**src/rtl/data_demux_pkg.sv**
```systemverilog
// Shared sizing constants and small types for the four-channel data demultiplexer.
package data_demux_pkg;

   localparam int unsigned WIDTH = 8;
   localparam int unsigned DEPTH = 2;
   localparam int unsigned NCH   = 4;

   typedef logic [1:0] chan_idx_t;
   typedef logic [1:0] occ_t;

endpackage

```
**src/rtl/demux_chan_fifo.sv**
```systemverilog
// Single-channel FIFO of DEPTH entries; the head word reads as zero while the FIFO is empty.
module demux_chan_fifo #(
   parameter int unsigned WIDTH = 8,
   parameter int unsigned DEPTH = 2,
   localparam int unsigned PTR_W = (DEPTH > 1) ? $clog2(DEPTH) : 1,
   localparam int unsigned CNT_W = $clog2(DEPTH + 1)
) (
   input  logic             clk,
   input  logic             rst,
   input  logic             push,
   input  logic [WIDTH-1:0] wdata,
   input  logic             pop,
   output logic             full,
   output logic             empty,
   output logic [CNT_W-1:0] occ,
   output logic [WIDTH-1:0] head
);

   logic [WIDTH-1:0] mem_q [DEPTH];
   logic [PTR_W-1:0] rd_ptr_q, wr_ptr_q;
   logic [CNT_W-1:0] cnt_q;
   logic             do_push, do_pop;

   assign full  = (cnt_q == CNT_W'(DEPTH));
   assign empty = (cnt_q == '0);
   assign occ   = cnt_q;

   // Fullness and emptiness come from registered state, so a full FIFO refuses a push even
   // while popping, and a push into an empty FIFO cannot be popped in the same edge.
   assign do_push = push & ~full;
   assign do_pop  = pop & ~empty;

   assign head = empty ? '0 : mem_q[rd_ptr_q];

   always_ff @(posedge clk) begin
      if (rst) begin
         rd_ptr_q <= '0;
         wr_ptr_q <= '0;
         cnt_q    <= '0;
      end else begin
         if (do_push) wr_ptr_q <= wr_ptr_q + PTR_W'(1);
         if (do_pop)  rd_ptr_q <= rd_ptr_q + PTR_W'(1);
         unique case ({do_push, do_pop})
            2'b10:   cnt_q <= cnt_q + CNT_W'(1);
            2'b01:   cnt_q <= cnt_q - CNT_W'(1);
            default: cnt_q <= cnt_q;
         endcase
      end
   end

   // Storage needs no reset: the head is masked to zero whenever the count is zero.
   always_ff @(posedge clk) begin
      if (do_push) mem_q[wr_ptr_q] <= wdata;
   end

endmodule

```
**src/rtl/data_demux.sv**
```systemverilog
// Routes each accepted upstream word into one of four independent per-channel FIFOs by sel.
module data_demux #(
   parameter int unsigned WIDTH = data_demux_pkg::WIDTH,
   parameter int unsigned DEPTH = data_demux_pkg::DEPTH
) (
   input  logic             clk,
   input  logic             rst,
   input  logic             in_valid,
   output logic             in_ready,
   input  logic [1:0]       sel,
   input  logic [WIDTH-1:0] in_data,
   output logic [3:0]       out_valid,
   input  logic [3:0]       out_ready,
   output logic [WIDTH-1:0] out0,
   output logic [WIDTH-1:0] out1,
   output logic [WIDTH-1:0] out2,
   output logic [WIDTH-1:0] out3,
   output logic [7:0]       occ
);

   import data_demux_pkg::*;

   localparam int unsigned CNT_W = $clog2(DEPTH + 1);

   chan_idx_t        ch;
   logic [NCH-1:0]   push, full, empty;
   logic [CNT_W-1:0] chan_occ [NCH];
   logic [WIDTH-1:0] head [NCH];

   assign ch       = sel;
   assign in_ready = ~rst & ~full[ch];

   for (genvar i = 0; i < NCH; i++) begin : g_chan
      assign push[i] = in_valid & in_ready & (ch == chan_idx_t'(i));

      demux_chan_fifo #(
         .WIDTH (WIDTH),
         .DEPTH (DEPTH)
      ) u_fifo (
         .clk   (clk),
         .rst   (rst),
         .push  (push[i]),
         .wdata (in_data),
         .pop   (out_ready[i]),
         .full  (full[i]),
         .empty (empty[i]),
         .occ   (chan_occ[i]),
         .head  (head[i])
      );

      assign out_valid[i]  = ~empty[i];
      assign occ[2*i +: 2] = occ_t'(chan_occ[i]);
   end

   assign out0 = head[0];
   assign out1 = head[1];
   assign out2 = head[2];
   assign out3 = head[3];

endmodule

```
**config.mk**
```make
export PLATFORM = asap7
export DESIGN_NAME = data_demux
export DESIGN_NICKNAME = d
export VERILOG_FILES = /design/src/rtl/data_demux_pkg.sv /design/src/rtl/demux_chan_fifo.sv /design/src/rtl/data_demux.sv
export SDC_FILE = /design/constraint.sdc
export NUM_CORES = 1
export LEC_CHECK = 0
export BUFFER_PORTS_ARGS = -buffer_cell BUFx2_ASAP7_75t_R
export CAP_MARGIN = 20
export CORE_UTILIZATION = 64
export CORNER = BC
export CTS_BUF_LIST = BUFx4_ASAP7_75t_R BUFx8_ASAP7_75t_R
export DETAILED_ROUTE_END_ITERATION = 6
export PLACE_DENSITY = 0.85
export RECOVER_POWER = 100
export SYNTH_ARGS = -nofsm -noshare
export SYNTH_HDL_FRONTEND = slang
export SYNTH_SLANG_ARGS = --single-unit
```
**constraint.sdc**
```tcl
# times in ps, capacitances in fF
create_clock -name clk -period 340 [get_ports clk]
set_input_delay 34 -clock clk [delete_from_list [all_inputs] [get_ports clk]]
set_output_delay 34 -clock clk [all_outputs]
set_load 2 [all_outputs]
```
**asap7_excerpts/config.mk**
```make
# From asap7/config.mk (excerpt)
# A value set with ?= is a default, which the design's own settings replace.
export DONT_USE_CELLS          = *x1p*_ASAP7* *xp*_ASAP7*
export DONT_USE_CELLS          += SDF* ICG*
export MIN_ROUTING_LAYER       ?= M2
export MIN_CLK_ROUTING_LAYER   ?= M4
export MAX_ROUTING_LAYER       ?= M7
```
**asap7_excerpts/tech.lef**
```lef
# From asap7/lef/asap7_tech_1x_201209.lef (excerpt)
LAYER M1
  TYPE ROUTING ;
  DIRECTION VERTICAL ;
  PITCH 0.036 ;
  WIDTH 0.018 ;
END M1
LAYER M2
  TYPE ROUTING ;
  DIRECTION HORIZONTAL ;
  WIDTH 0.018 ;
  PITCH 0.045 0.036 ;
END M2
LAYER M3
  TYPE ROUTING ;
  DIRECTION VERTICAL ;
  PITCH 0.036 ;
  WIDTH 0.018 ;
END M3
LAYER M4
  TYPE ROUTING ;
  DIRECTION HORIZONTAL ;
  PITCH 0.048 ;
  WIDTH 0.024 ;
END M4
LAYER M5
  TYPE ROUTING ;
  DIRECTION VERTICAL ;
  PITCH 0.048 ;
  WIDTH 0.024 ;
END M5
LAYER M6
  TYPE ROUTING ;
  DIRECTION HORIZONTAL ;
  PITCH 0.064 ;
  WIDTH 0.032 ;
END M6
LAYER M7
  TYPE ROUTING ;
  DIRECTION VERTICAL ;
  PITCH 0.064 ;
  WIDTH 0.032 ;
  TYPE ROUTING ;
  DIRECTION VERTICAL ;
END M7
# From asap7/lef/asap7sc7p5t_28_R_1x_220121a.lef (excerpt)
SITE asap7sc7p5t
  CLASS CORE ;
  SIZE 0.054 BY 0.270 ;
END asap7sc7p5t
```
**asap7_excerpts/setRC.tcl**
```tcl
# From asap7/setRC.tcl (excerpt)
# Resistance in kohm and capacitance in fF, per um of wire. Final timing uses extracted values instead.
set_layer_rc -layer M2 -resistance 4.62311E-02 -capacitance 1.84542E-01
set_layer_rc -layer M3 -resistance 3.63251E-02 -capacitance 1.53955E-01
set_layer_rc -layer M4 -resistance 2.03083E-02 -capacitance 1.89434E-01
set_layer_rc -layer M5 -resistance 1.93005E-02 -capacitance 1.71593E-01
set_layer_rc -layer M6 -resistance 1.18619E-02 -capacitance 1.76146E-01
set_layer_rc -layer M7 -resistance 1.25311E-02 -capacitance 1.47030E-01
set_wire_rc -signal -resistance 3.23151E-02 -capacitance 1.73323E-01
set_wire_rc -clock -resistance 5.13971E-02 -capacitance 1.44549E-01
```
**asap7_excerpts/cells.lib**
```liberty
/* Excerpt of the cell library that the flow read, with its values unchanged. Cells: for some kinds
   of gate, the type with the most total area after synthesis (run 1). Some cells of the worst setup
   path after synthesis (run 1) are included. Some of that path's arcs have their delay table, in
   full. All files have the units and conditions of the first. Everything else is left out. */
/* asap7/lib/NLDM/asap7sc7p5t_AO_RVT_FF_nldm_211120.lib.gz */
library (asap7sc7p5t_AO_RVT_FF_nldm_211120) {
  delay_model : table_lookup;
  capacitive_load_unit (1,ff);
  leakage_power_unit : "1pW";
  time_unit : "1ps";
  voltage_unit : "1V";
  nom_temperature : 0;
  nom_voltage : 0.77;
  operating_conditions (PVT_0P77V_0C) {
    process : 1;
    temperature : 0;
    voltage : 0.77;
  }
  cell (AO21x1_ASAP7_75t_R) {
    area : 0.08748;
    leakage_power () {
      value : 82.0151;
    }
    pin (Y) {
      direction : output;
      function : "(A1 * A2) + (B)";
      max_capacitance : 46.08;
    }
    pin (A1) {
      direction : input;
      capacitance : 0.620008;
      rise_capacitance : 0.620008;
      fall_capacitance : 0.611597;
    }
    pin (A2) {
      direction : input;
      capacitance : 0.634173;
      rise_capacitance : 0.634173;
      fall_capacitance : 0.634001;
    }
    pin (B) {
      direction : input;
      capacitance : 0.634463;
      rise_capacitance : 0.626818;
      fall_capacitance : 0.634463;
    }
  }
}
/* asap7/lib/NLDM/asap7sc7p5t_INVBUF_RVT_FF_nldm_220122.lib.gz */
library (asap7sc7p5t_INVBUF_RVT_FF_nldm_211120) {
  lu_table_template (delay_template_7x7_x1) {
    variable_1 : input_net_transition;
    variable_2 : total_output_net_capacitance;
  }
  cell (INVx1_ASAP7_75t_R) {
    area : 0.04374;
    pin (Y) {
      direction : output;
      function : "!A";
      max_capacitance : 46.08;
      timing () {
        related_pin : "A";
        timing_sense : negative_unate;
        timing_type : combinational;
        cell_rise (delay_template_7x7_x1) {
          index_1 ("5, 10, 20, 40, 80, 160, 320");
          index_2 ("0.72, 1.44, 2.88, 5.76, 11.52, 23.04, 46.08");
          values ( \
            "5.14806, 7.10554, 10.9386, 18.4988, 33.611, 63.8098, 124.057", \
            "6.61307, 8.77241, 12.5882, 20.1878, 35.2695, 65.3812, 125.717", \
            "8.68634, 11.5546, 16.0743, 23.6779, 38.7117, 68.7532, 129.057", \
            "11.5826, 15.3862, 21.4407, 30.6086, 45.8807, 76.0423, 136.01", \
            "15.5679, 20.7902, 28.861, 41.2033, 59.6935, 89.9615, 149.886", \
            "21.3729, 28.3053, 39.0587, 55.8996, 80.5968, 117.616, 178.899", \
            "30.1036, 39.2435, 53.6985, 75.924, 109.691, 159.007, 233.942" \
          );
        }
      }
    }
    pin (A) {
      direction : input;
      capacitance : 0.683716;
      rise_capacitance : 0.683678;
      fall_capacitance : 0.683716;
    }
  }
}
/* asap7/lib/NLDM/asap7sc7p5t_OA_RVT_FF_nldm_211120.lib.gz */
library (asap7sc7p5t_OA_RVT_FF_nldm_211120) {
  cell (OA211x2_ASAP7_75t_R) {
    area : 0.11664;
    leakage_power () {
      value : 109.87;
    }
    pin (Y) {
      direction : output;
      function : "(A1 * B * C) + (A2 * B * C)";
      max_capacitance : 92.16;
    }
    pin (A1) {
      direction : input;
      capacitance : 0.541166;
      rise_capacitance : 0.536639;
      fall_capacitance : 0.541166;
    }
    pin (A2) {
      direction : input;
      capacitance : 0.570419;
      rise_capacitance : 0.570067;
      fall_capacitance : 0.570419;
    }
    pin (B) {
      direction : input;
      capacitance : 0.437017;
      rise_capacitance : 0.437017;
      fall_capacitance : 0.430291;
    }
    pin (C) {
      direction : input;
      capacitance : 0.447261;
      rise_capacitance : 0.447261;
      fall_capacitance : 0.439142;
    }
  }
}
/* asap7/lib/NLDM/asap7sc7p5t_SIMPLE_RVT_FF_nldm_211120.lib.gz */
library (asap7sc7p5t_SIMPLE_RVT_FF_nldm_250407) {
  lu_table_template (delay_template_7x7) {
    variable_1 : input_net_transition;
    variable_2 : total_output_net_capacitance;
  }
  cell (AND2x2_ASAP7_75t_R) {
    area : 0.08748;
    pin (Y) {
      direction : output;
      function : "(A * B)";
      max_capacitance : 92.16;
      timing () {
        related_pin : "B";
        timing_sense : positive_unate;
        timing_type : combinational;
        cell_rise (delay_template_7x7) {
          index_1 ("5, 10, 20, 40, 80, 160, 320");
          index_2 ("1.44, 2.88, 5.76, 11.52, 23.04, 46.08, 92.16");
          values ( \
            "14.5526, 17.064, 21.3821, 29.3052, 44.6323, 75.0805, 135.871", \
            "16.0074, 18.5079, 22.8394, 30.7643, 46.0984, 76.553, 137.348", \
            "18.674, 21.1732, 25.5252, 33.439, 48.7714, 79.2408, 140.036", \
            "22.2, 24.7497, 29.1523, 37.1895, 52.5519, 83.0027, 143.811", \
            "26.787, 29.3834, 33.8191, 41.8233, 57.2419, 87.7866, 148.593", \
            "32.2677, 35.0826, 39.6322, 47.6557, 62.9111, 93.4601, 154.605", \
            "38.3376, 41.5458, 46.4652, 54.6509, 69.957, 100.328, 161.188" \
          );
        }
      }
    }
    pin (A) {
      direction : input;
      capacitance : 0.565527;
      rise_capacitance : 0.565527;
      fall_capacitance : 0.554236;
    }
    pin (B) {
      direction : input;
      capacitance : 0.577011;
      rise_capacitance : 0.576139;
      fall_capacitance : 0.577011;
    }
  }
  cell (AND3x1_ASAP7_75t_R) {
    area : 0.08748;
    cell_leakage_power : 64.4823;
    leakage_power () {
      value : 64.4823;
    }
    pin (Y) {
      direction : output;
      function : "(A * B * C)";
      max_capacitance : 46.08;
    }
    pin (A) {
      direction : input;
      capacitance : 0.653322;
      rise_capacitance : 0.652422;
      fall_capacitance : 0.653322;
    }
    pin (B) {
      direction : input;
      capacitance : 0.612447;
      rise_capacitance : 0.612447;
      fall_capacitance : 0.601276;
    }
    pin (C) {
      direction : input;
      capacitance : 0.645417;
      rise_capacitance : 0.645417;
      fall_capacitance : 0.633478;
    }
  }
}
/* asap7/lib/NLDM/asap7sc7p5t_SEQ_RVT_FF_nldm_220123.lib */
library (asap7sc7p5t_SEQ_RVT_FF_nldm_220123) {
  cell (DFFHQNx1_ASAP7_75t_R) {
    area : 0.2916;
    leakage_power () {
      value : 150.698;
    }
    pin (QN) {
      direction : output;
      function : "IQN";
      max_capacitance : 46.08;
    }
    pin (CLK) {
      direction : input;
      capacitance : 0.52201;
      rise_capacitance : 0.517449;
      fall_capacitance : 0.52201;
    }
    pin (D) {
      direction : input;
      capacitance : 0.62135;
      rise_capacitance : 0.62135;
      fall_capacitance : 0.619256;
    }
    ff (IQN,IQNN) {
      clocked_on : "CLK";
      next_state : "!D";
    }
  }
}
```
Word-level counts from Yosys, hierarchy flattened

Memories as Yosys holds them, arrays and structs flattened. A register that Yosys moved wholly into a read port is not among the register bits.
Index checks and enable logic that the tools add are counted.

Register bits: 16
Bits in writable memories: 64
Input port bits: 17
Output and inout bits: 45
Word-level logic and storage cells: 107
Memories: 4

Memories:

| memory                 | depth | width | rd ports | clocked after memory_dff | wr ports | RTL line              | source |
|---|---|---|---|---|---|---|---|
| g_chan[0].u_fifo.mem_q | 2     | 8     | 1        | 1                        | 1        | demux_chan_fifo.sv:19 | `logic [WIDTH-1:0] mem_q [DEPTH];` |
| g_chan[1].u_fifo.mem_q | 2     | 8     | 1        | 1                        | 1        | demux_chan_fifo.sv:19 |  |
| g_chan[2].u_fifo.mem_q | 2     | 8     | 1        | 1                        | 1        | demux_chan_fifo.sv:19 |  |
| g_chan[3].u_fifo.mem_q | 2     | 8     | 1        | 1                        | 1        | demux_chan_fifo.sv:19 |  |

Add/sub/neg operators: 16
Magnitude comparators: 1
Equal/unequal tests: 15
Muxes and demuxes: 26
Bitwise gates (word level): 24
Reductions and logical operators: 9

Operator list:

| cell                | number |
|---|---|
| $mux 8              | 4 |
| $eq 2x2->1 const B  | 10 |
| $mux 1              | 17 |
| $pmux 2 s2          | 4 |
| $and 1x1->1         | 14 |
| $eq 2x1->1 const B  | 5 |
| $logic_not 2->1     | 5 |
| $not 1->1           | 10 |
| $add 1x1->1 const B | 8 |
| $add 2x1->2 const B | 4 |
| $reduce_bool 2->1   | 4 |
| $sub 2x1->2 const B | 4 |
| $lt 2x3->1 const B  | 1 |
| $bmux 1 s2          | 1 |

Logic depth before layout (Yosys ltp)

Gate-level depths: netlist (run 1).

Depth in word-level cells: 10
Mapped depth: 6
Gate-level depth less buffers: 4

Cells and area by module

Synthesis (run 1) repeated with hierarchy kept, for this count alone.

Cell total of the unflattened synthesis: 473
Area total of the unflattened synthesis: 59.953 um2

By module, submodules not included:

| module                                 | instances | cells an instance | area an instance (um2) | seq. area each (um2) |
|---|---|---|---|---|
| demux_chan_fifo (g_chan[1].u_fifo ...) | 3         | 112               | 14.536                 | 6.124 |
| demux_chan_fifo (g_chan[0].u_fifo)     | 1         | 113               | 14.580                 | 6.124 |
| data_demux                             | 1         | 24                | 1.764                  | 0.000 |

Worst setup path before layout (run 1)

No wires, ideal clock.

Kind: reg2out
Start: reg g_chan[0].u_fifo.cnt_q[1]
End: out in_ready
Arrival time: 119.4 ps
Required time: 306.0 ps
Slack: 186.6 ps
Cell stages (with the launch flop): 5
Path buffers: 0
Path through: DFFHQNx1 -> INVx1 -> AND2x2 -> AOI211x1 -> OA21x2

Longest elaborated chain between the ends: 5

RTL lines:

| item                         | RTL line              | source |
|---|---|---|
| from (decl)                  | demux_chan_fifo.sv:21 | `logic [CNT_W-1:0] cnt_q;` |
| from (signal assigned)       | demux_chan_fifo.sv:44 | `2'b10: cnt_q <= cnt_q + CNT_W'(1);` |
| from (signal assigned)       | demux_chan_fifo.sv:45 | `2'b01: cnt_q <= cnt_q - CNT_W'(1);` |
| from (signal assigned)       | demux_chan_fifo.sv:46 | `default: cnt_q <= cnt_q;` |
| $eq 2x2->1                   | demux_chan_fifo.sv:24 | `assign full = (cnt_q == CNT_W'(DEPTH));` |
| $bmux 1 s2                   | data_demux.sv:31      | `assign in_ready = ~rst & ~full[ch];` |
| $mux 1 (not written as such) | data_demux.sv:31      |  |
| $not 1->1                    | data_demux.sv:31      |  |
| $and 1x1->1                  | data_demux.sv:31      |  |
| to (decl)                    | data_demux.sv:9       | `output logic in_ready,` |

No other way between the ends. The select of a mux whose other input is x is not followed.

Worst setup path in the final report (run 1)

Start: reg g_chan[2].u_fifo.cnt_q[0]
End: out out2[4]

Longest elaborated chain between the ends: 2

RTL lines:

| item                   | RTL line              | source |
|---|---|---|
| from (decl)            | demux_chan_fifo.sv:21 |  |
| from (signal assigned) | demux_chan_fifo.sv:44 |  |
| from (signal assigned) | demux_chan_fifo.sv:45 |  |
| from (signal assigned) | demux_chan_fifo.sv:46 |  |
| $logic_not 2->1        | demux_chan_fifo.sv:25 | `assign empty = (cnt_q == '0);` |
| $mux 8                 | demux_chan_fifo.sv:33 | `assign head = empty ? '0 : mem_q[rd_ptr_q];` |
| to (decl)              | data_demux.sv:16      | `output logic [WIDTH-1:0] out2,` |

No other way between the ends.

Use of the excerpt's cells after synthesis (run 1)

Cells by type:

| cell type                     | number | area (um2) |
|---|---|---|
| DFFHQNx1                      | 84     | 24.494 |
| AO21x1                        | 80     | 6.998 |
| AND3x1                        | 72     | 6.299 |
| OA211x2                       | 36     | 4.199 |
| INVx1                         | 72     | 3.149 |
| AND2x2                        | 17     | 1.487 |
| types not in the excerpt (18) | 139    | 13.822 |
| all cells                     | 500    | 60.449 |

Slew, load and delay along the worst setup path after synthesis (run 1)

No wires, ideal clock.

Kind: reg2out
Clock arrival at the launching flip-flop: 0.0 ps

Arc by arc:

| cell type | pins      | transitions  | input transition (ps) | fanout | load capacitance (fF) | arc delay (ps) |
|---|---|---|---|---|---|---|
| DFFHQNx1  | CLK to QN | rise to fall | 0.0                   | 5      | 3.99                  | 43.5 |
| INVx1     | A to Y    | fall to rise | 29.9                  | 4      | 3.82                  | 21.5 |
| AND2x2    | B to Y    | rise to rise | 28.9                  | 2      | 1.49                  | 20.3 |
| AOI211x1  | A2 to Y   | rise to fall | 9.1                   | 1      | 0.65                  | 12.4 |
| OA21x2    | A2 to Y   | fall to fall | 18.4                  | 1      | 2.00                  | 21.8 |

Arrival time: 119.4 ps
Required time: 306.0 ps
Slack: 186.6 ps

==> results.sh, run 1 <==
export IMPL_grt_pass1_wl_mm=1.81
export IMPL_m2_usage=0.231
export IMPL_cts_clk_slew_worst_paths_ps=18
export IMPL_h_tree_depth=3
export IMPL_nets=554
export IMPL_viasPerCell=7.02
export IMPL_wirelength_mm=1.11
export IMPL_finalHoldWorstSlack_ps=6.23
export IMPL_reg2reg_depth=4
export IMPL_hold_class="input port to flop"
export IMPL_crit_family="flip-flops"
export IMPL_postSynthCellCount=500
export IMPL_place_inst=595
export IMPL_place_hpwl_um=807
export IMPL_intPower_mw=0.611
export IMPL_synth_cell_types=24
export IMPL_synth_seq_area_share=0.405
export IMPL_worst_setup_path_end_kind="primary output"
export IMPL_cts_tree="built"
export IMPL_drive_gt1_frac=0.272
export IMPL_grt_usage=0.101
export IMPL_syn2layout_area_growth_pct=7.07
export IMPL_drt_pass1_iterations=4
export IMPL_worst_path_stages=3
export IMPL_arrival_ps=199
export IMPL_crit_slowest_cell="DFFHQNx1"
export IMPL_outcome="finished, final reports clean"
export IMPL_busiest_layer="M2"
export IMPL_fin_crit_ps=233
export IMPL_syn_num_nets=517
export IMPL_hp_start="rst"
export IMPL_crit_type="flop to primary output"
export IMPL_netlist_area_leader_share=0.405
export IMPL_synth_cell_area_um2=60.4
export IMPL_cp_start_kind="flop"
export IMPL_skew_ps=2.69
export IMPL_p_seq_frac=0.572
export IMPL_r2r_end="g_chan[0].u_fifo.mem_q[0][3]"
export IMPL_power_density_nw_per_um2=13200
export IMPL_place_gp_congestion=0.552
export IMPL_worst_slew_pin_slew_ps=102
export IMPL_crit_start="g_chan[2].u_fifo.occ[0]"
export IMPL_fmax_ghz=4.28
export IMPL_drcViolationCount=0
export IMPL_drv_slew=0
export IMPL_cts_sinks=84
export IMPL_antennaDiodeCount=0
export IMPL_ys_top_cells_by_count="DFFHQNx1 (84), AO21x1 (80), AND3x1 (72), INVx1 (72), NAND2x1 (43)"
export IMPL_use_m4=0.0285
export IMPL_die_y_um=11.7
export IMPL_ir_worst_vdd_v=0.00436
export IMPL_hold_viol=0
export IMPL_p_comb_frac=0.181
export IMPL_leakage_nw=40.8
export IMPL_die_area_um2=137
export IMPL_synth_top_cells_by_area="DFFHQNx1 (41%), AO21x1 (12%), AND3x1 (10%)"
export IMPL_required_ps=306
export IMPL_synth_flop_cell="DFFHQNx1"
export IMPL_rows=35
export IMPL_yosys_warnings=1
export IMPL_slew_headroom=0.681
export IMPL_critPathMaxStageDelay_ps=63
export IMPL_grt_max_degree=22
export IMPL_rsz0062_at_grt="false"
export IMPL_yosysMostFrequentCell="DFFHQNx1"
export IMPL_fin_crit_sh=0.687
export IMPL_dpl_cell_area_um2=63.5
export IMPL_clock_latency_ps=47
export IMPL_fin_cells=611
export IMPL_numPortBuffers=61
export IMPL_pin_count=62
export IMPL_grt_overflow=0
export IMPL_yosys_register_bits=84
export IMPL_wl_per_cell_um=1.82
export IMPL_dr_first_iter_drc_count=171
export IMPL_syn_area_per_cell_um2=0.121
export IMPL_core_um2=91.3
export IMPL_async_flop_share=0
export IMPL_via_count=4289
export IMPL_p_sw_mw=0.240
export IMPL_netSwitchingFraction=0.282
export IMPL_p_clk_frac=0.247
export IMPL_tns_ps=0
export IMPL_cp_buffers_inverters=1
export IMPL_cp_max_fo=11
export IMPL_worstSetupEndpoint="out2[4]"
export IMPL_yosys_area_top_type="DFFHQNx1"
export IMPL_clockBufferDepth=2
export IMPL_cts_root_buf="BUFx4"
export IMPL_stdcell_area_um2=64.7
export IMPL_grt_pass1_vias=4009
export IMPL_max_cap_violations=0
export IMPL_die_x_um=11.7
export IMPL_rrSetupSlack_ps=141
export IMPL_numCtsBuffers=9
export IMPL_postRouteAntennaNets=0
export IMPL_cts_resized_gates=0
export IMPL_reg2reg_from="g_chan[0].u_fifo.occ[0]"
export IMPL_cp_cell_sequence="NAND2x1, OA211x2, BUFx2"
export IMPL_m3_usage=0.203
export IMPL_initial_utilization=0.662
export IMPL_finalSetupViolations=0
## what timing repair did
item	CTS	global route
setup buffers	0	0
endpoints found under the hold margin	2	0
hold buffers	1	0
## worst min-delay path by stage
stage / endpoint / slack [ps] / depth (start not counted)
final: g_chan[3].u_fifo.wr_ptr_q / 6 / 3
after global routing: g_chan[3].u_fifo.wr_ptr_q / 6 / 3
after CTS: g_chan[3].u_fifo.wr_ptr_q / 6 / 3
after detailed placement: g_chan[3].u_fifo.mem_q[1][1] / 45 / 2
after global placement: g_chan[3].u_fifo.mem_q[1][3] / 44 / 2
after floorplan: g_chan[0].u_fifo.wr_ptr_q / 29 / 1
## worst register-to-register path: stages (launching register included)
cell and delay [ps]:
DFFHQNx1 62, INVx4 9, OA211x2 48, NAND2x1 48, OA21x2 24
## power by group through the flow
stage | Combinational, mW | Clock (mW) | Sequential, mW
after floorplan | 0.141 | 0 | 0.494
after global placement | 0.151 | 0 | 0.501
after detailed placement | 0.154 | 0 | 0.502
after CTS | 0.155 | 0.210 | 0.488
after global routing | 0.162 | 0.220 | 0.490
final | 0.154 | 0.211 | 0.487
## placed cells by master (no fill, tap or decap)
master,netlist,routed
DFFHQNx1,84,84
AO21x1,80,80
INVx1,72,72
AND3x1,72,72
BUFx2,21,62
NAND2x1,43,47
OA211x2,36,36
AND2x2,17,17
AOI21x1,14,14
OA21x2,10,10
BUFx4,0,9
NOR2x1,7,7
INVx4,4,5
OAI21x1,4,4
OR5x1,4,4
AND4x1,4,4
OR4x1,4,4
INVx2,0,3
AOI211x1,2,2
INVx5,1,1
OR2x2,1,1
INVx3,0,1
BUFx8,1,1
BUFx3,5,1
## logic make-up (layout without fill, tap and decap cells)
kind of cell / Yosys count / count (layout) / synth area share
buffers and inverters: 114 / 155 / 0.119
flip-flops: 84 / 84 / 0.405
AND/OR/NAND/NOR: 156 / 156 / 0.233
AO/OA/AOI/OAI: 146 / 146 / 0.243
## per-stage QoR
step	util	worst slack, ps	power, mW
2_1_floorplan	-	187	0.635
3_3_place_gp	0.695	110	0.652
3_5_place_dp	0.695	109	0.655
4_1_cts	0.711	107	0.853
5_1_grt	0.709	100	0.872
6_report	0.709	107	0.852
## sequential cells by signal (all words and copies together) (netlist names), named ones only
name / flops
g_chan.u_fifo.mem_q: 64
g_chan.u_fifo.rd_ptr_q: 4
g_chan.u_fifo.occ: 8
g_chan.u_fifo.wr_ptr_q: 4
## area by class of cell
class / instances / area, µm²
Sequential cell: 84 / 24.5
Tap cell: 70 / 2.04
Fill cell: 513 / 26.6
Clock inverter: 5 / 0.335
Timing Repair Buffer: 63 / 4.61
Inverter: 77 / 3.60
Clock buffer: 10 / 1.09
Multi-Input combinational cell: 302 / 28.5
## per-layer routing
metal	routed length [µm]	up-vias	part of all wire
M1	-	1746	-
M2	402	2247	0.36
M3	536	254	0.48
M4	136	42	0.12
M5	34	0	0.031
M6	0	0	0
M7	0	-	0
No activity file was read; power rests on OpenSTA's default activity.
==> run 2, diff against run 1 <==
--- a/config.mk
+++ b/config.mk
@@ -7,11 +7,11 @@
 export LEC_CHECK = 0
 export BUFFER_PORTS_ARGS = -buffer_cell BUFx2_ASAP7_75t_R
 export CAP_MARGIN = 20
-export CORE_UTILIZATION = 64
+export CORE_UTILIZATION = 60
 export CORNER = BC
 export CTS_BUF_LIST = BUFx4_ASAP7_75t_R BUFx8_ASAP7_75t_R
 export DETAILED_ROUTE_END_ITERATION = 6
-export PLACE_DENSITY = 0.85
+export PLACE_DENSITY = 0.81
 export RECOVER_POWER = 100
 export SYNTH_ARGS = -nofsm -noshare
 export SYNTH_HDL_FRONTEND = slang
==> constraint.sdc (replaced) <==
# times in ps, capacitances in fF
create_clock -name clk -period 230 [get_ports clk]
set_input_delay 23 -clock clk [delete_from_list [all_inputs] [get_ports clk]]
set_output_delay 23 -clock clk [all_outputs]
set_load 2 [all_outputs]
==> run 2 against run 1 <==
  * Hold slack worse by 1.0 ps
  * Flip-flop and latch count stayed put
  * Global-route usage is 0.39 points lower
  * Core utilization is 2.6 points lower
  * Sequential power is 48% higher
  * Die area is 5.5% higher
  * First-iteration DRC count is 47% lower
  * Critical path type unchanged
  * Largest power group unchanged
==> results.sh, run 2 (synthesis results as in run 1) <==
export IMPL_final_common_cell="DFFHQNx1"
export IMPL_die_y_um=12.0
export IMPL_cts_clk_slew_worst_paths_ps=19
export IMPL_numCtsBuffers=9
export IMPL_wirelength_mm=1.15
export IMPL_largest_reg_flops=64
export IMPL_rsz0062_at_grt="false"
export IMPL_finalSetupViolations=0
export IMPL_grt_pass1_vias=3929
export IMPL_cp_start_kind="flop"
export IMPL_place_hpwl_um=826
export IMPL_wl_per_cell_um=1.83
export IMPL_dr_first_iter_drc_count=91
export IMPL_arrival_ps=199
export IMPL_post_cts_setup_buffer_count=0
export IMPL_tns_ps=0
export IMPL_grt_pass1_wl_mm=1.84
export IMPL_max_cap_violations=0
export IMPL_cp_max_fo=11
export IMPL_grt_usage=0.0973
export IMPL_leakage_nw=41.8
export IMPL_pin_count=62
export IMPL_power_density_nw_per_um2=19300
export IMPL_hold_class="input port to flop"
export IMPL_final_cell_mix="DFFHQNx1 (84), AO21x1 (80), BUFx2 (79)"
export IMPL_h_tree_depth=3
export IMPL_syn2layout_area_growth_pct=9.67
export IMPL_drive_gt1_frac=0.298
export IMPL_drv_slew=0
export IMPL_die_x_um=12.0
export IMPL_fillers=533
export IMPL_numPortBuffers=61
export IMPL_die_area_um2=145
export IMPL_cts_tree="built"
export IMPL_outcome="finished, final reports clean"
export IMPL_clock_latency_ps=48
export IMPL_slew_headroom=0.679
export IMPL_cts_root_buf="BUFx4"
export IMPL_fin_crit_sh=0.965
export IMPL_hold_viol=0
export IMPL_clockBufferDepth=2
export IMPL_skew_ps=2.98
export IMPL_fin_crit_ps=222
export IMPL_postRouteAntennaNets=0
export IMPL_rows=36
export IMPL_viasPerCell=6.98
export IMPL_fin_util=0.683
export IMPL_worst_setup_path_end_kind="primary output"
export IMPL_core_um2=97.1
export IMPL_nets=572
export IMPL_ir_worst_vdd_v=0.00687
export IMPL_grt_overflow=0
export IMPL_drcViolationCount=0
export IMPL_via_count=4411
export IMPL_top_register="g_chan.u_fifo.mem_q"
export IMPL_drt_pass1_iterations=4
export IMPL_crit_type="flop to primary output"
export IMPL_required_ps=207
export IMPL_worst_slew_pin_slew_ps=103
export IMPL_finalHoldWorstSlack_ps=5.21
export IMPL_place_gp_congestion=0.563
export IMPL_fmax_ghz=4.51
export IMPL_cts_sinks=84
export IMPL_antennaDiodeCount=0
export IMPL_grt_max_degree=17
export IMPL_initial_utilization=0.623
-- run 2: what timing repair did --
action / 4_1_cts / 5_1_grt
hold endpoints to repair: 14 / 1
hold buffers: 13 / 1
gates resized for setup: 0 / 1
setup endpoints to repair: 0 / 8
-- run 2: per-layer routing --
metal,GRT usage,wire [µm]
M2,0.229,453
M3,0.185,548
M4,0.0301,117
M5,0.0325,34
M6,0,0
M7,0,0
-- run 2: layout make-up --
type | count | area, µm² | area share
inverter | 77 | 3.60 | 0.0543
clock inverter | 6 | 0.467 | 0.00704
tap | 72 | 2.10 | 0.0317
sequential | 84 | 24.5 | 0.369
timing repair buffer | 81 | 5.93 | 0.0895
clock buffer | 10 | 1.09 | 0.0165
multi-input combinational | 302 | 28.6 | 0.431
-- run 2: critical path: stages, from the launching register on --
cell and delay, ps:
DFFHQNx1 61, NAND2x1 44, OA211x2 28, BUFx2 16
-- run 2: final timing paths --
path,from,end,slack [ps],cells past startpoint
hold reg to reg,g_chan[3].u_fifo.mem_q[1][3],g_chan[3].u_fifo.mem_q[1][3],45,2
setup reg to reg,g_chan[1].u_fifo.occ[0],g_chan[1].u_fifo.mem_q[0][3],36,5
hold / removal,rst,g_chan[3].u_fifo.wr_ptr_q,5,4
setup / recovery,g_chan[3].u_fifo.occ[0],out3[5],8,3
-- run 2: power by group --
group / internal (mW) / leakage (nW) / switching, mW
sequential: 0.667 / 13.3 / 0.0530
clock: 0.128 / 1.16 / 0.201
combinational: 0.120 / 27.3 / 0.114
-- run 2: through the flow --
step / power, mW / worst slack (ps) / cell area, µm² / std cells
2_1_floorplan: 0.938 / 78.9 / 60.4 / 500
3_3_place_gp: 0.966 / 40.1 / 63.9 / 602
3_5_place_dp: 0.971 / 35.7 / 63.9 / 602
4_1_cts: 1.28 / 6.22 / 66.5 / 631
5_1_grt: 1.32 / 0.443 / 66.3 / 632
6_report: 1.28 / 8.14 / 66.3 / 632
==> run 3, diff against run 2 <==
--- a/config.mk
+++ b/config.mk
@@ -6,12 +6,11 @@
 export NUM_CORES = 1
 export LEC_CHECK = 0
 export BUFFER_PORTS_ARGS = -buffer_cell BUFx2_ASAP7_75t_R
-export CAP_MARGIN = 20
-export CORE_UTILIZATION = 60
+export CORE_UTILIZATION = 54
 export CORNER = BC
 export CTS_BUF_LIST = BUFx4_ASAP7_75t_R BUFx8_ASAP7_75t_R
 export DETAILED_ROUTE_END_ITERATION = 6
-export PLACE_DENSITY = 0.81
+export PLACE_DENSITY = 0.77
 export RECOVER_POWER = 100
 export SYNTH_ARGS = -nofsm -noshare
 export SYNTH_HDL_FRONTEND = slang
==> constraint.sdc (replaced) <==
# times in ps, capacitances in fF
create_clock -name clk -period 194 [get_ports clk]
set_input_delay 19.4 -clock clk [delete_from_list [all_inputs] [get_ports clk]]
set_output_delay 19.4 -clock clk [all_outputs]
set_load 2 [all_outputs]
==> run 3 against run 2 <==
  * Core utilization shrank 2.5 points
  * Register-to-register slack worse by 29 ps
  * First-iteration DRC count rose by 91%
  * Critical path depth rose by 1
  * Count of clock-buffer cells in the layout grew 2
  * Highest routed layer unchanged
  * Wire length up 12%
==> results.sh, run 3 (synthesis results as in run 1) <==
export IMPL_worst_setup_path_end_kind="primary output"
export IMPL_power_density_nw_per_um2=22000
export IMPL_worst_slew_pin_slew_ps=62.5
export IMPL_hold_viol=0
export IMPL_pin_count=62
export IMPL_die_x_um=12.6
export IMPL_critPathMostFrequentCell="BUFx3"
export IMPL_fin_util=0.658
export IMPL_grt_overflow=0
export IMPL_skew_ps=2.62
export IMPL_drt_pass1_iterations=4
export IMPL_postRouteAntennaNets=0
export IMPL_required_ps=175
export IMPL_grt_usage=0.0941
export IMPL_final_cell_mix="AO21x1 (80), DFFHQNx1 (76), AND3x1 (72)"
export IMPL_dpl_cell_area_um2=65.1
export IMPL_die_area_um2=158
export IMPL_place_gp_congestion=0.587
export IMPL_numCtsBuffers=9
export IMPL_cp_start_kind="flop"
export IMPL_post_place_ws_ps=18.6
export IMPL_cts_tree="built"
export IMPL_drive_gt1_frac=0.372
export IMPL_h_tree_depth=3
export IMPL_cp_cell_sequence="BUFx3, NAND2x2, OA211x2, BUFx3"
export IMPL_fin_crit_sh=0.977
export IMPL_rsz0062_at_grt="true"
export IMPL_crit_family="flip-flops"
export IMPL_clockBufferDepth=2
export IMPL_leakage_nw=48.5
export IMPL_viasPerCell=6.91
export IMPL_slew_headroom=0.805
export IMPL_cp_buffers_inverters=2
export IMPL_grt_pass1_wl_mm=1.99
export IMPL_outcome="finished, final reports clean"
export IMPL_clock_latency_ps=47
export IMPL_final_common_cell="AO21x1"
export IMPL_numPortBuffers=61
export IMPL_setup_slack_ps=4.40
export IMPL_finalSetupViolations=0
export IMPL_crit_start="g_chan[0].u_fifo.occ[1]"
export IMPL_syn2layout_area_growth_pct=17.6
export IMPL_max_cap_violations=0
export IMPL_cts_root_buf="BUFx4"
export IMPL_rows=38
export IMPL_grt_pass1_vias=4246
export IMPL_cp_max_fo=10
export IMPL_cts_clk_slew_worst_paths_ps=19
export IMPL_drv_slew=0
export IMPL_dr_first_iter_drc_count=174
export IMPL_crit_slowest_cell="DFFHQNx2"
export IMPL_critPathMaxStageDelay_ps=48
export IMPL_wirelength_mm=1.29
export IMPL_antennaDiodeCount=0
export IMPL_reg2reg_from="g_chan[2].u_fifo.occ[0]"
export IMPL_hp_start="rst"
export IMPL_place_hpwl_um=849
export IMPL_wl_per_cell_um=1.92
export IMPL_arrival_ps=170
export IMPL_ir_worst_vdd_v=0.00890
export IMPL_top_register="g_chan.u_fifo.mem_q"
export IMPL_fin_total_pwr_mw=1.57
export IMPL_grt_max_degree=19
export IMPL_via_count=4653
export IMPL_hold_class="input port to flop"
export IMPL_cts_sinks=84
export IMPL_crit_type="flop to primary output"
export IMPL_die_y_um=12.6
export IMPL_fin_crit_ps=190
export IMPL_fmax_ghz=5.27
export IMPL_largest_reg_flops=64
export IMPL_drcViolationCount=0
export IMPL_initial_utilization=0.560
export IMPL_stdcell_area_um2=71.1
export IMPL_nets=609
export IMPL_core_um2=108
export IMPL_fillers=588
-- run 3: changes by cell type in the layout (fill, tap and decap cells not counted), sizes merged --
cell   previous run  this run
BUF              91       127
INV              83        81
NAND2            47        50
-- run 3: path summary, 6_finish.rpt --
check	endpoint	slack [ps]	cells past startpoint
max	out0[5]	4	4
min	g_chan[3].u_fifo.wr_ptr_q	2	4
max reg2reg	g_chan[2].u_fifo.mem_q[0][3]	7	6
min reg2reg	g_chan[1].u_fifo.mem_q[1][5]	45	2
-- run 3: repair_timing --
item | in CTS | in global routing
cloned | 0 | 3
endpoints found under the hold margin | 15 | 0
hold buffers | 14 | 0
pin swaps | 1 | 9
setup buffers | 11 | 13
endpoints found under the setup margin | 34 | 33
resized for setup | 16 | 18
-- run 3: where the power goes --
group / total, mW / switching [mW] / internal (mW)
Clock: 0.415 / 0.226 / 0.189
Combinational: 0.304 / 0.150 / 0.154
Sequential: 0.848 / 0.0564 / 0.791
-- run 3: cell type report --
| type | instances | area [µm²] | area share |
|---|---|---|---|
| multi-input combinational | 305 | 29.6 | 0.416 |
| sequential | 84 | 24.6 | 0.346 |
| timing repair buffer | 115 | 9.39 | 0.132 |
| inverter | 77 | 3.62 | 0.0509 |
| tap | 76 | 2.22 | 0.0312 |
| clock buffer | 12 | 1.44 | 0.0203 |
| clock inverter | 4 | 0.262 | 0.00369 |
-- run 3: metrics by stage --
step / TNS, ps / hold WS, ps / instances
CTS: 0 / 2.11 / 657
detailed placement: 0 / 30.7 / 616
floorplan: 0 / 14.1 / 500
finish: 0 / 2.48 / 673
global placement: 0 / 29.5 / 616
global route: -1.04 / 1.90 / 673
-- run 3: worst reg2reg max path: stages (launching register included) --
cell and delay [ps]:
DFFHQNx2 57, BUFx3 22, INVx4 6, OA211x2 34
BUFx3 26, AND3x1 22, AO21x1 12
-- run 3: layer usage --
metal	routed length, µm	share of wire	global-route usage	vias up
M5	35	0.027	0.0275	0
M3	648	0.50	0.191	275
M2	491	0.38	0.216	2476
M7	0	0	0	-
M1	-	-	-	1860
M6	0	0	0	0
M4	115	0.089	0.0232	42
